**config.mk**
```make
export PLATFORM = asap7
export DESIGN_NAME = multiplier_4bits_version15
export DESIGN_NICKNAME = d
export VERILOG_FILES = /design/src/rtl/multiplier_4bits_version15.sv
export SDC_FILE = /design/constraint.sdc
export NUM_CORES = 1
export LEC_CHECK = 0
export ABC_AREA = 0
export CORE_MARGIN = 1
export CORE_UTILIZATION = 50
export CORNER = WC
export DETAILED_ROUTE_END_ITERATION = 7
export DONT_BUFFER_PORTS = 1
export GPL_ROUTABILITY_DRIVEN = 0
export PLACE_DENSITY = 0.68
export SYNTH_ARGS = -nofsm -noshare
export SYNTH_HDL_FRONTEND = slang
export SYNTH_SLANG_ARGS = --single-unit
```
**constraint.sdc**
```tcl
# times in ps, capacitances in fF
create_clock -name clk -period 610 [get_ports clk]
set_clock_uncertainty 20 [all_clocks]
set_input_delay 30.5 -clock clk [delete_from_list [all_inputs] [get_ports clk]]
set_output_delay 30.5 -clock clk [all_outputs]
set_load 5 [all_outputs]
```
**src/rtl/multiplier_4bits_version15.sv**
```systemverilog
// multiplier_4bits_version15: registered unsigned 4x4 -> 8 structural array multiplier
// Ports: clk (rising edge), rst (sync, active high), A/B (4-bit operands), product (8-bit A*B, registered)
// Build option MULT4_INPUT_REG_EN: registers A and B ahead of the array (latency 2 instead of 1)

module multiplier_4bits_version15_ha (
    input  logic a_i,
    input  logic b_i,
    output logic s_o,
    output logic c_o
);
    assign s_o = a_i ^ b_i;
    assign c_o = a_i & b_i;
endmodule

module multiplier_4bits_version15_fa (
    input  logic a_i,
    input  logic b_i,
    input  logic ci_i,
    output logic s_o,
    output logic c_o
);
    assign s_o = a_i ^ b_i ^ ci_i;
    assign c_o = (a_i & b_i) | (a_i & ci_i) | (b_i & ci_i);
endmodule

module multiplier_4bits_version15 (
    input  logic       clk,
    input  logic       rst,
    input  logic [3:0] A,
    input  logic [3:0] B,
    output logic [7:0] product
);
    logic [3:0] a_w, b_w;
`ifdef MULT4_INPUT_REG_EN
    logic [3:0] a_q, b_q;
    always_ff @(posedge clk) begin
        if (rst) begin
            a_q <= 4'h0;
            b_q <= 4'h0;
        end else begin
            a_q <= A;
            b_q <= B;
        end
    end
    assign a_w = a_q;
    assign b_w = b_q;
`else
    assign a_w = A;
    assign b_w = B;
`endif
    // pp[i][j] = A[j] & B[i], weight 2^(i+j)
    logic [3:0] pp [4];
    for (genvar i = 0; i < 4; i++) begin : g_pp
        assign pp[i] = a_w & {4{b_w[i]}};
    end
    // Stage 1 brings columns 3 and 4 down to three bits
    logic s1, c1, s2, c2;
    multiplier_4bits_version15_ha u_ha1 (.a_i(pp[0][3]), .b_i(pp[1][2]), .s_o(s1), .c_o(c1));
    multiplier_4bits_version15_ha u_ha2 (.a_i(pp[1][3]), .b_i(pp[2][2]), .s_o(s2), .c_o(c2));
    // Stage 2 brings every column down to two bits
    logic s3, c3, s4, c4, s5, c5, s6, c6;
    multiplier_4bits_version15_ha u_ha3 (.a_i(pp[0][2]), .b_i(pp[1][1]), .s_o(s3), .c_o(c3));
    multiplier_4bits_version15_fa u_fa1 (.a_i(s1), .b_i(pp[2][1]), .ci_i(pp[3][0]), .s_o(s4), .c_o(c4));
    multiplier_4bits_version15_fa u_fa2 (.a_i(s2), .b_i(pp[3][1]), .ci_i(c1), .s_o(s5), .c_o(c5));
    multiplier_4bits_version15_fa u_fa3 (.a_i(pp[2][3]), .b_i(pp[3][2]), .ci_i(c2), .s_o(s6), .c_o(c6));
    // Two rows over columns 1..6, index 0 is column 1
    logic [5:0] x, y, rc;
    logic [7:0] product_d, product_q;
    assign x = {pp[3][3], s6, s5, s4, s3, pp[0][1]};
    assign y = {c6, c5, c4, c3, pp[2][0], pp[1][0]};
    assign product_d[0] = pp[0][0];
    multiplier_4bits_version15_ha u_rc0 (.a_i(x[0]), .b_i(y[0]), .s_o(product_d[1]), .c_o(rc[0]));
    for (genvar g = 1; g < 6; g++) begin : g_rc
        multiplier_4bits_version15_fa u_rc (
            .a_i(x[g]), .b_i(y[g]), .ci_i(rc[g-1]), .s_o(product_d[g+1]), .c_o(rc[g])
        );
    end
    assign product_d[7] = rc[5];
    always_ff @(posedge clk) begin
        if (rst) product_q <= 8'h00;
        else     product_q <= product_d;
    end
    assign product = product_q;
endmodule

```
# Yosys cells after proc, flatten, opt, wreduce, memory -nomap -nowiden
# Index checks and enable logic that the tools add are counted.
[op_classes] n_bitwise=68
[op_table] cell="$and A1 B1 Y1" count=28
[op_table] cell="$xor A1 B1 Y1" count=20
[op_table] cell="$and A4 B4 Y4" count=4
[op_table] cell="$or A1 B1 Y1" count=16
[word_totals] output_inout_bits=8 wordCells=69 input_bits=10 register_bits=8

# Longest topological paths before layout
# Gate-level depths: netlist (run 1).
[depth] ltp_word=17 depth_mapped=11 depth_no_buf=10

# By module
# A second synthesis (run 1) with hierarchy kept.
[hier_totals] hier_cells=72 hier_area_um2=8.631
[modules_own_cells] mod="multiplier_4bits_version15" seq_area_each_um2=2.333 instances=1 cells_per_inst=40 area_each_um2=4.782
[modules_own_cells] mod="multiplier_4bits_version15_fa" seq_area_each_um2=0.000 instances=8 cells_per_inst=3 area_each_um2=0.350
[modules_own_cells] mod="multiplier_4bits_version15_ha" seq_area_each_um2=0.000 instances=4 cells_per_inst=2 area_each_um2=0.262

# Worst setup path before layout (run 1)
# Ideal clock, no wire load.
[synth_timing] kind="input to register" startpoint="in A[3]" endpoint="reg product_q[6] (netlist: product[6])" setup_time_ps=9.2 t_required_ps=580.8 arrival_time_ps=536.7 stages=10 n_path_buf=1 path_slack_ps=44.1 path_cell_list="BUFx4f AND2x2 XNOR2x2 FAx1 FAx1 FAx1 FAx1 AND2x2 OA211x2 AO21x2"
[synth_between] elab_chain_cells=14 elab_cells_between_ends=44 cone_classes="bitwise: 44"
[synth_lines] element="start, declared" line_no="29" text="input logic [3:0] A,"
[synth_lines] element="$and A4 B4 Y4" line_no="54" text="assign pp[i] = a_w & {4{b_w[i]}};"
[synth_lines] element="$xor A1 B1 Y1" line_no="11" text="assign s_o = a_i ^ b_i;"
[synth_lines] element="$xor A1 B1 Y1 (2 in series)" line_no="22" text="assign s_o = a_i ^ b_i ^ ci_i;"
[synth_lines] element="$and A1 B1 Y1" line_no="23" text="assign c_o = (a_i & b_i) | (a_i & ci_i) | (b_i & ci_i);"
[synth_lines] element="$or A1 B1 Y1 (2 in series)" line_no="23"
[synth_lines] element="$and A1 B1 Y1" line_no="23"
[synth_lines] element="$or A1 B1 Y1 (2 in series)" line_no="23"
[synth_lines] element="$and A1 B1 Y1" line_no="23"
[synth_lines] element="$or A1 B1 Y1 (2 in series)" line_no="23"
[synth_lines] element="$xor A1 B1 Y1 *" line_no="22"
[synth_lines] element="end signal, assigned" line_no="81" text="else product_q <= product_d;"
[synth_lines] element="end, declared" line_no="68" text="logic [7:0] product_d, product_q;"
# Every way passes the cells marked *; elsewhere a longest branch is shown, timed or not.
# A chain may end at the register's enable or synchronous reset.

# Final worst setup path (run 1)
[layout_timing] startpoint="in A[2]" endpoint="reg product_q[6] (netlist: product[6])"
[layout_between] elab_chain_cells=15 elab_cells_between_ends=51 cone_classes="bitwise: 51"
[layout_lines] element="$and A4 B4 Y4" line_no="54"
[layout_lines] element="$xor A1 B1 Y1" line_no="11"
[layout_lines] element="$and A1 B1 Y1" line_no="23"
[layout_lines] element="$or A1 B1 Y1 (2 in series)" line_no="23"
[layout_lines] element="$and A1 B1 Y1" line_no="23"
[layout_lines] element="$or A1 B1 Y1 (2 in series)" line_no="23"
[layout_lines] element="$and A1 B1 Y1" line_no="23"
[layout_lines] element="$or A1 B1 Y1 (2 in series)" line_no="23"
[layout_lines] element="$and A1 B1 Y1" line_no="23"
[layout_lines] element="$or A1 B1 Y1 (2 in series)" line_no="23"
[layout_lines] element="$xor A1 B1 Y1 *" line_no="22"
# Marked as above.

==> flow_summary.ini, run 1 <==
[final_layout]
antenna_cells = 0
fillCellCount = 97
multiInputGateArea_sq_um = 5.28
fin_area_sq_um = 10.1
fin_cells = 110
drive_gt1_share_pct = 41.3
syn2layout_area_growth_pct = 17.3
largest_reg_flops = 8
fin_nets = 98
regArea_sq_um = 2.33
final_util_pct = 60.7

[global_route]
grtUsagem4_pct = 2.36
grt_pass1_wl_um = 199
grt_pass1_vias = 551
gr-max-usage-layer = M3
grt_max_degree = 10
grt_overflow = 0
m3_usage_pct = 8.65
track_usage_pct = 4.32
globalRoutem2Util_pct = 7.96

[power]
p_leak_nw = 99.4
finalPower_mw = 0.0345
seqPwrFrac_pct = 42.5
p_int_mw = 0.0236
powerDensity_nw_per_um2 = 3420
p_sw_mw = 0.0108
pwr-share-comb_pct = 35.8
switching_share_pct = 31.4
vdd_drop_max_v = 0.00102
p_clk_share_pct = 21.7

[worst_setup_path]
critPathArrivalTime_ps = 502
slowest_delay_ps = 95
startpoint_type = input port
cp_common_cell = FAx1
cpLargestDelayFamily = adder cells
cp_cell_sequence = AND2x2, XNOR2x2, FAx1, FAx1, FAx1, FAx1, AND2x2, OA211x2, AO21x2
path_class = in2reg
path_max_fanout = 8
crit_slowest_cell = FAx1
cp_data_required_time_ps = 625
cp.buffers_inverters = 0
end_kind = flop

[yosys]
synth_seq_area_share_pct = 27.1
yosysWarnings = 1
yosys.area.top_type = DFFHQNx1
ys_top_cells_by_area = DFFHQNx1 27%, FAx1 14%, AND2x2 8.1%, NAND2x1 8.1%, INVx1 7.6%
synth_area_sq_um = 8.60
ys_types = 21
synth_cells = 70
yosys.area.top_type_share_pct = 27.1
avgSynthCellArea_sq_um = 0.123
synth_seq_cells = 8
synth_fp_nets = 86

[timing]
tns_ps = 0
slew_violations = 0
setup_viol = 0
period_needed_ps = 487
rsz0062_at_grt = false
worst_pin_slew_ps = 105
fmax_ghz = 2.05
hold_ws_ps = 5.32
max_slew_margin_pct = 67.2
finalHoldViolCount = 0
setup_slack_ps = 123
finalCritPeriodShare_pct = 79.9

[run_status]
outcome = complete, no violations

[placement]
detailed_place.area_sq_um = 9.21
pre_cts_ws_ps = 54.8
dp.cells = 98
place_hpwl_um = 102
io_buffers = 0

[route]
dr.pass1.iters = 2
dr.first_iter.drc_count = 4
drc = 0
wl_um = 121
viasPerCell = 4.77
routedWlPerCell_um = 1.10
detail-route-antenna-nets = 0
vias = 525

[floorplanning]
floorplan.initialDensity_pct = 51.8
die_width_um = 6.15
die_y_um = 6.15
core_area_sq_um = 16.6
ios = 18
num_rows = 15
die_area_sq_um = 37.8

[worst_hold_path]
hold_path_class = in2reg

[clock_network]
cts_buffers = 3
tritoncts = done
cts.clk_slew.worst_paths_ps = 22
htree_num_levels = 1
cts_root_buf = BUFx2
cts_sinks = 8
clk_path_buf_depth = 2

[job]
cap_viol_max_count = 0
## cell families after synthesis
| family | after synthesis | share of synthesized area [%] |
|---|---|---|
| adder cells (fa/ha/maj) | 6 | 14.2 |
| AO/OA/AOI/OAI | 5 | 7.12 |
| buffers and inverters | 18 | 11.5 |
| flip-flops | 8 | 27.1 |
| XOR/XNOR | 4 | 7.46 |
| AND/OR/NAND/NOR | 29 | 32.5 |
## synth_stat cells
| cell type | instances |
|---|---|
| AO21x2 | 1 |
| OA211x2 | 1 |
| BUFx6f | 1 |
| XNOR2x2 | 4 |
| AND5x1 | 1 |
| NAND2x2 | 1 |
| NOR2x1 | 4 |
| OAI21x1 | 1 |
| AND4x1 | 2 |
| BUFx4f | 1 |
| AOI211x1 | 1 |
| AND2x2 | 8 |
| OA21x2 | 1 |
| INVx1 | 15 |
| NAND2x1 | 8 |
| AND3x1 | 1 |
| AND2x4 | 1 |
| INVx3 | 1 |
| DFFHQNx1 | 8 |
| AND4x2 | 3 |
| FAx1 | 6 |
## timing repair
item | in CTS | in global routing
gates resized for setup | 0 | 0
setup buffers | 0 | 0
hold buffers | 9 | 0
endpoints found under the hold margin | 8 | 0
## layout by cell type, fill, tap and decap left out, types with 2 or more instances in the layout
| cell type | instances |
|---|---|
| NAND2x1 | 8 |
| DFFHQNx1 | 8 |
| AND4x2 | 3 |
| AND2x2 | 8 |
| BUFx2 | 12 |
| AND4x1 | 2 |
| XNOR2x2 | 4 |
| NOR2x1 | 4 |
| INVx1 | 15 |
| FAx1 | 6 |
## cell type report
| class | instances | area share, % |
|---|---|---|
| Inverter | 16 | 7.23 |
| Sequential cell | 8 | 23.1 |
| Clock buffer | 3 | 2.17 |
| Timing Repair Buffer | 9 | 6.50 |
| Multi-Input combinational cell | 44 | 52.3 |
| Tap cell | 30 | 8.67 |
## tightest hold or removal path, stage by stage
cell and delay, ps:
BUFx2 23, OAI21x1 11, AO21x2 35
## path summary, 6_finish.rpt
kind	slack, ps	from	endpoint	cells after the start
worst max-delay path	123	A[2]	product[6]	9
worst min-delay path	5	A[3]	product[6]	3
## power by group through the flow
stage          combinational, mW  sequential (mW)  clock (mW)
2_1_floorplan             0.0115           0.0150           0
3_3_place_gp              0.0113           0.0151           0
3_5_place_dp              0.0113           0.0151           0
4_1_cts                   0.0124           0.0147     0.00759
5_1_grt                   0.0130           0.0147     0.00792
6_report                  0.0124           0.0147     0.00751
## metal layers
| layer | share of wire [%] | routed length [um] |
|---|---|---|
| M7 | 0 | 0 |
| M6 | 0 | 0 |
| M5 | 3.3 | 4 |
| M4 | 16 | 19 |
| M3 | 45 | 55 |
| M2 | 33 | 40 |
No activity file was read; power rests on OpenSTA's default activity.
==> run 2, diff against run 1 <==
- clock period: 610 -> 500 ps (I/O delays scaled with it)
==> run 2 against run 1 <==
Compared with the run above: via count rose by 1.5%; flip-flop and latch count is the same; first-iteration DRC count fell by 75%; core utilization rose by 1.1 points; worst setup slack got worse by 81 ps; global-route usage increased by 0.31 points; die area unchanged; final cell count is 0.91% higher.
==> flow_summary.ini, run 2 (synthesis results as in run 1) <==
[clock_network]
cts_root_buf = BUFx2
cts_buffers = 3
tritoncts = done
cts_resized = 0
clk_path_buf_depth = 2
htree_num_levels = 1
cts_hold_buffers = 9
cts_sinks = 8
postCtsSetupRepairBufs = 0
cts.clk_slew.worst_paths_ps = 21

[route]
dr.pass1.iters = 2
detail-route-antenna-nets = 0
routedWlPerCell_um = 1.10
wl_um = 122
viasPerCell = 4.80
dr.first_iter.drc_count = 1
vias = 533
drc = 0

[worst_setup_path]
path_max_fanout = 9
startpoint_type = input port
cp_data_required_time_ps = 515
cp_cell_sequence = AND2x4, XNOR2x2, FAx1, FAx1, FAx1, FAx1, BUFx2, NAND2x1, AND4x1, BUFx2
crit_slowest_cell = FAx1
cp_common_cell = FAx1
end_kind = flop
slowest_delay_ps = 84
path_class = in2reg
critPathArrivalTime_ps = 473

[timing]
finalHoldViolCount = 0
max_slew_margin_pct = 69.2
slew_violations = 0
period_needed_ps = 458
rsz0062_at_grt = false
setup_viol = 0
finalCritPeriodShare_pct = 91.6
tns_ps = 0
fmax_ghz = 2.18
worst_pin_slew_ps = 98.6

[power]
finalPower_mw = 0.0422
pwr-share-comb_pct = 36.2
switching_share_pct = 31.1
p_sw_mw = 0.0131
p_int_mw = 0.0290
seqPwrFrac_pct = 42.4
p_clk_share_pct = 21.4
powerDensity_nw_per_um2 = 4110
p_leak_nw = 104
vdd_drop_max_v = 0.00138

[placement]
place_hpwl_um = 105
detailed_place.area_sq_um = 9.40
io_buffers = 0

[final_layout]
fin_area_sq_um = 10.3
fillCellCount = 100
final_common_cell = INVx1
syn2layout_area_growth_pct = 19.5
drive_gt1_share_pct = 42.0
fin_nets = 99
antenna_cells = 0
final_cell_mix = 15 x INVx1, 13 x BUFx2, 8 x NAND2x1, 8 x DFFHQNx1
final_util_pct = 61.8
largest_reg_flops = 8

[run_status]
outcome = complete, no violations

[global_route]
grt_overflow = 0
grt_pass1_wl_um = 213
grt_pass1_vias = 588
track_usage_pct = 4.63
grt_max_degree = 10

[floorplanning]
die_area_sq_um = 37.8
die_y_um = 6.15
ios = 18
core_area_sq_um = 16.6
die_width_um = 6.15
floorplan.initialDensity_pct = 51.8
num_rows = 15

[worst_hold_path]
hold_path_class = in2reg

[job]
cap_viol_max_count = 0
-- run 2: cell count changes in the layout (fill, tap and decap cells not counted), sizes merged --
cell  previous run  this run
BUF             12        13
-- run 2: area by class of cell --
class	count	area (sq um)	share of cell area [%]
sequential	8	2.33	22.7
timing repair buffer	10	0.729	7.09
multi-input combinational	44	5.39	52.5
inverter	16	0.729	7.09
clock buffer	3	0.219	2.13
tap	30	0.875	8.51
-- run 2: routing by layer --
layer	share of wire, %	track usage (%)	routed length [um]
M2	29	7.52	35
M3	51	9.90	62
M4	16	2.13	19
M5	4.1	3.16	5
M6	0	0	0
M7	0	0	0
-- run 2: final timing paths --
kind	start	endpoint	slack (ps)	depth (start not counted)
max	B[1]	product[7]	42	10
min	A[0]	product[0]	1	3
-- run 2: power groups by stage --
stage          sequential (mW)  combinational [mW]  clock (mW)
2_1_floorplan           0.0183              0.0144           0
3_3_place_gp            0.0184              0.0141           0
3_5_place_dp            0.0184              0.0142           0
4_1_cts                 0.0179              0.0154     0.00913
5_1_grt                 0.0180              0.0160     0.00949
6_report                0.0179              0.0153     0.00902
-- run 2: per-stage QoR --
step                hold slack, ps  instances  worst slack (ps)
global placement             -1.43         99             -7.78
finish                        1.37        111              41.9
global route                  1.22        111              23.2
CTS                          0.885        111              37.0
floorplan                    -2.24         70             -42.2
detailed placement           -1.23         99             -17.8
-- run 2: critical path: cells and delay by family --
| kind | cells | cell delay, ps |
|---|---|---|
| xor+xnor | 1 | 55 |
| fa+ha+maj | 4 | 237 |
| simple gates | 3 | 82 |
| buf+inv | 2 | 72 |
==> run 3, diff against run 2 <==
- SETUP_SLACK_MARGIN: not set -> 50.0
==> run 3 against run 2 <==
Compared with the run above: sequential power about the same; clock-buffer cell count unchanged; worst setup slack improved by 14 ps; non-clock buffer count increased by 3; fmax increased by 3.2%; clock power decreased by 0.9%; first-iteration DRC count increased to 6.0 times the previous value; critical path depth decreased by 1; flip-flop and latch count unchanged.
==> flow_summary.ini, run 3 (synthesis results as in run 1) <==
[job]
cap_viol_max_count = 0

[timing]
setup_viol = 0
rsz0062_at_grt = true
worst_pin_slew_ps = 94.0
max_slew_margin_pct = 70.6
fmax_ghz = 2.25
period_needed_ps = 444
finalHoldViolCount = 0
slew_violations = 0
hold_ws_ps = 2.08
finalCritPeriodShare_pct = 88.8
setup_slack_ps = 56.0

[worst_setup_path]
cp_common_cell = FAx1
cp_data_required_time_ps = 527
cp.buffers_inverters = 0
cpLargestDelayFamily = adder cells
critPathArrivalTime_ps = 471
path_class = in2reg
cp_cell_sequence = AND2x4, XNOR2x2, FAx1, FAx1, FAx1, FAx1, AND2x2, OA211x2, AO21x2
path_max_fanout = 8
slowest_delay_ps = 80
crit_slowest_cell = FAx1
end_kind = flop
startpoint_type = input port

[placement]
pre_cts_ws_ps = -20.0
place_hpwl_um = 101
detailed_place.area_sq_um = 9.40
io_buffers = 0

[route]
vias = 546
wl_um = 126
viasPerCell = 4.79
detail-route-antenna-nets = 0
dr.first_iter.drc_count = 6
routedWlPerCell_um = 1.11
dr.pass1.iters = 2
drc = 0

[final_layout]
fin_nets = 102
final_cell_mix = 16 x BUFx2, 15 x INVx1, 8 x NAND2x1, 8 x DFFHQNx1
final_util_pct = 63.2
final_common_cell = BUFx2
drive_gt1_share_pct = 44.0
fillCellCount = 91
fin_area_sq_um = 10.5
largest_reg_flops = 8
antenna_cells = 0
syn2layout_area_growth_pct = 22.0

[power]
finalPower_mw = 0.0425
vdd_drop_max_v = 0.00134
p_leak_nw = 105
powerDensity_nw_per_um2 = 4050

[clock_network]
postCtsSetupRepairBufs = 0
cts_sinks = 8
clk_path_buf_depth = 2
cts_root_buf = BUFx2
htree_num_levels = 1
tritoncts = done
cts.clk_slew.worst_paths_ps = 21
cts_buffers = 3

[floorplanning]
die_width_um = 6.15
num_rows = 15
core_area_sq_um = 16.6
ios = 18
floorplan.initialDensity_pct = 51.8
die_area_sq_um = 37.8
die_y_um = 6.15

[run_status]
outcome = complete, no violations

[global_route]
grt_overflow = 0
grt_max_degree = 10
grt_pass1_vias = 577
grt_pass1_wl_um = 221
track_usage_pct = 4.77

[worst_hold_path]
hold_path_class = in2reg
[run 3: layout make-up]
type                    count  area, sq um  area share [%]
well taps                  30        0.875            8.33
clock buffers               3        0.219            2.08
inverters                  16        0.729            6.94
repair buffers             13        0.948            9.03
flip-flops and latches      8         2.33            22.2
multi-input cells          44         5.39            51.4
[run 3: worst min-delay path: cells and delay by family]
| family | cells | cell delay [ps] |
|---|---|---|
| and+or+nand+nor | 1 | 21 |
| buffers and inverters | 2 | 49 |
[run 3: routing by layer]
layer  track usage, %  up-vias  wire length, um
M1                  -      229                -
M2               8.07      277               41
M3               9.99       34               58
M4               2.96        6               20
M5               2.43        0                6
M6                  0        0                0
M7                  0        -                0
[run 3: worst paths after layout]
path | from | endpoint | depth (start not counted)
worst max-delay path | A[2] | product[6] | 9
worst min-delay path | A[0] | product[0] | 3
[run 3: what timing repair did]
action | CTS | global route
endpoints found under the setup margin | 1 | 2
gates resized for setup | 0 | 0
hold buffers | 12 | 0
hold endpoints to repair | 8 | 0
pin swaps | 2 | 0
[run 3: metrics by stage]
step / TNS [ps] / cells
after global placement: -9.07 / 99
after CTS: 0 / 114
final: 0 / 114
after floorplan: -39.1 / 70
after global routing: 0 / 114
after detailed placement: -23.4 / 99
[run 3: where the power goes]
| group | internal, mW | switching (mW) | leakage, nW |
|---|---|---|---|
| clock | 0.00474 | 0.00419 | 2.83 |
| sequential | 0.0175 | 0.000400 | 22.2 |
| combinational | 0.00700 | 0.00857 | 80.3 |
| total | 0.0292 | 0.0132 | 105 |
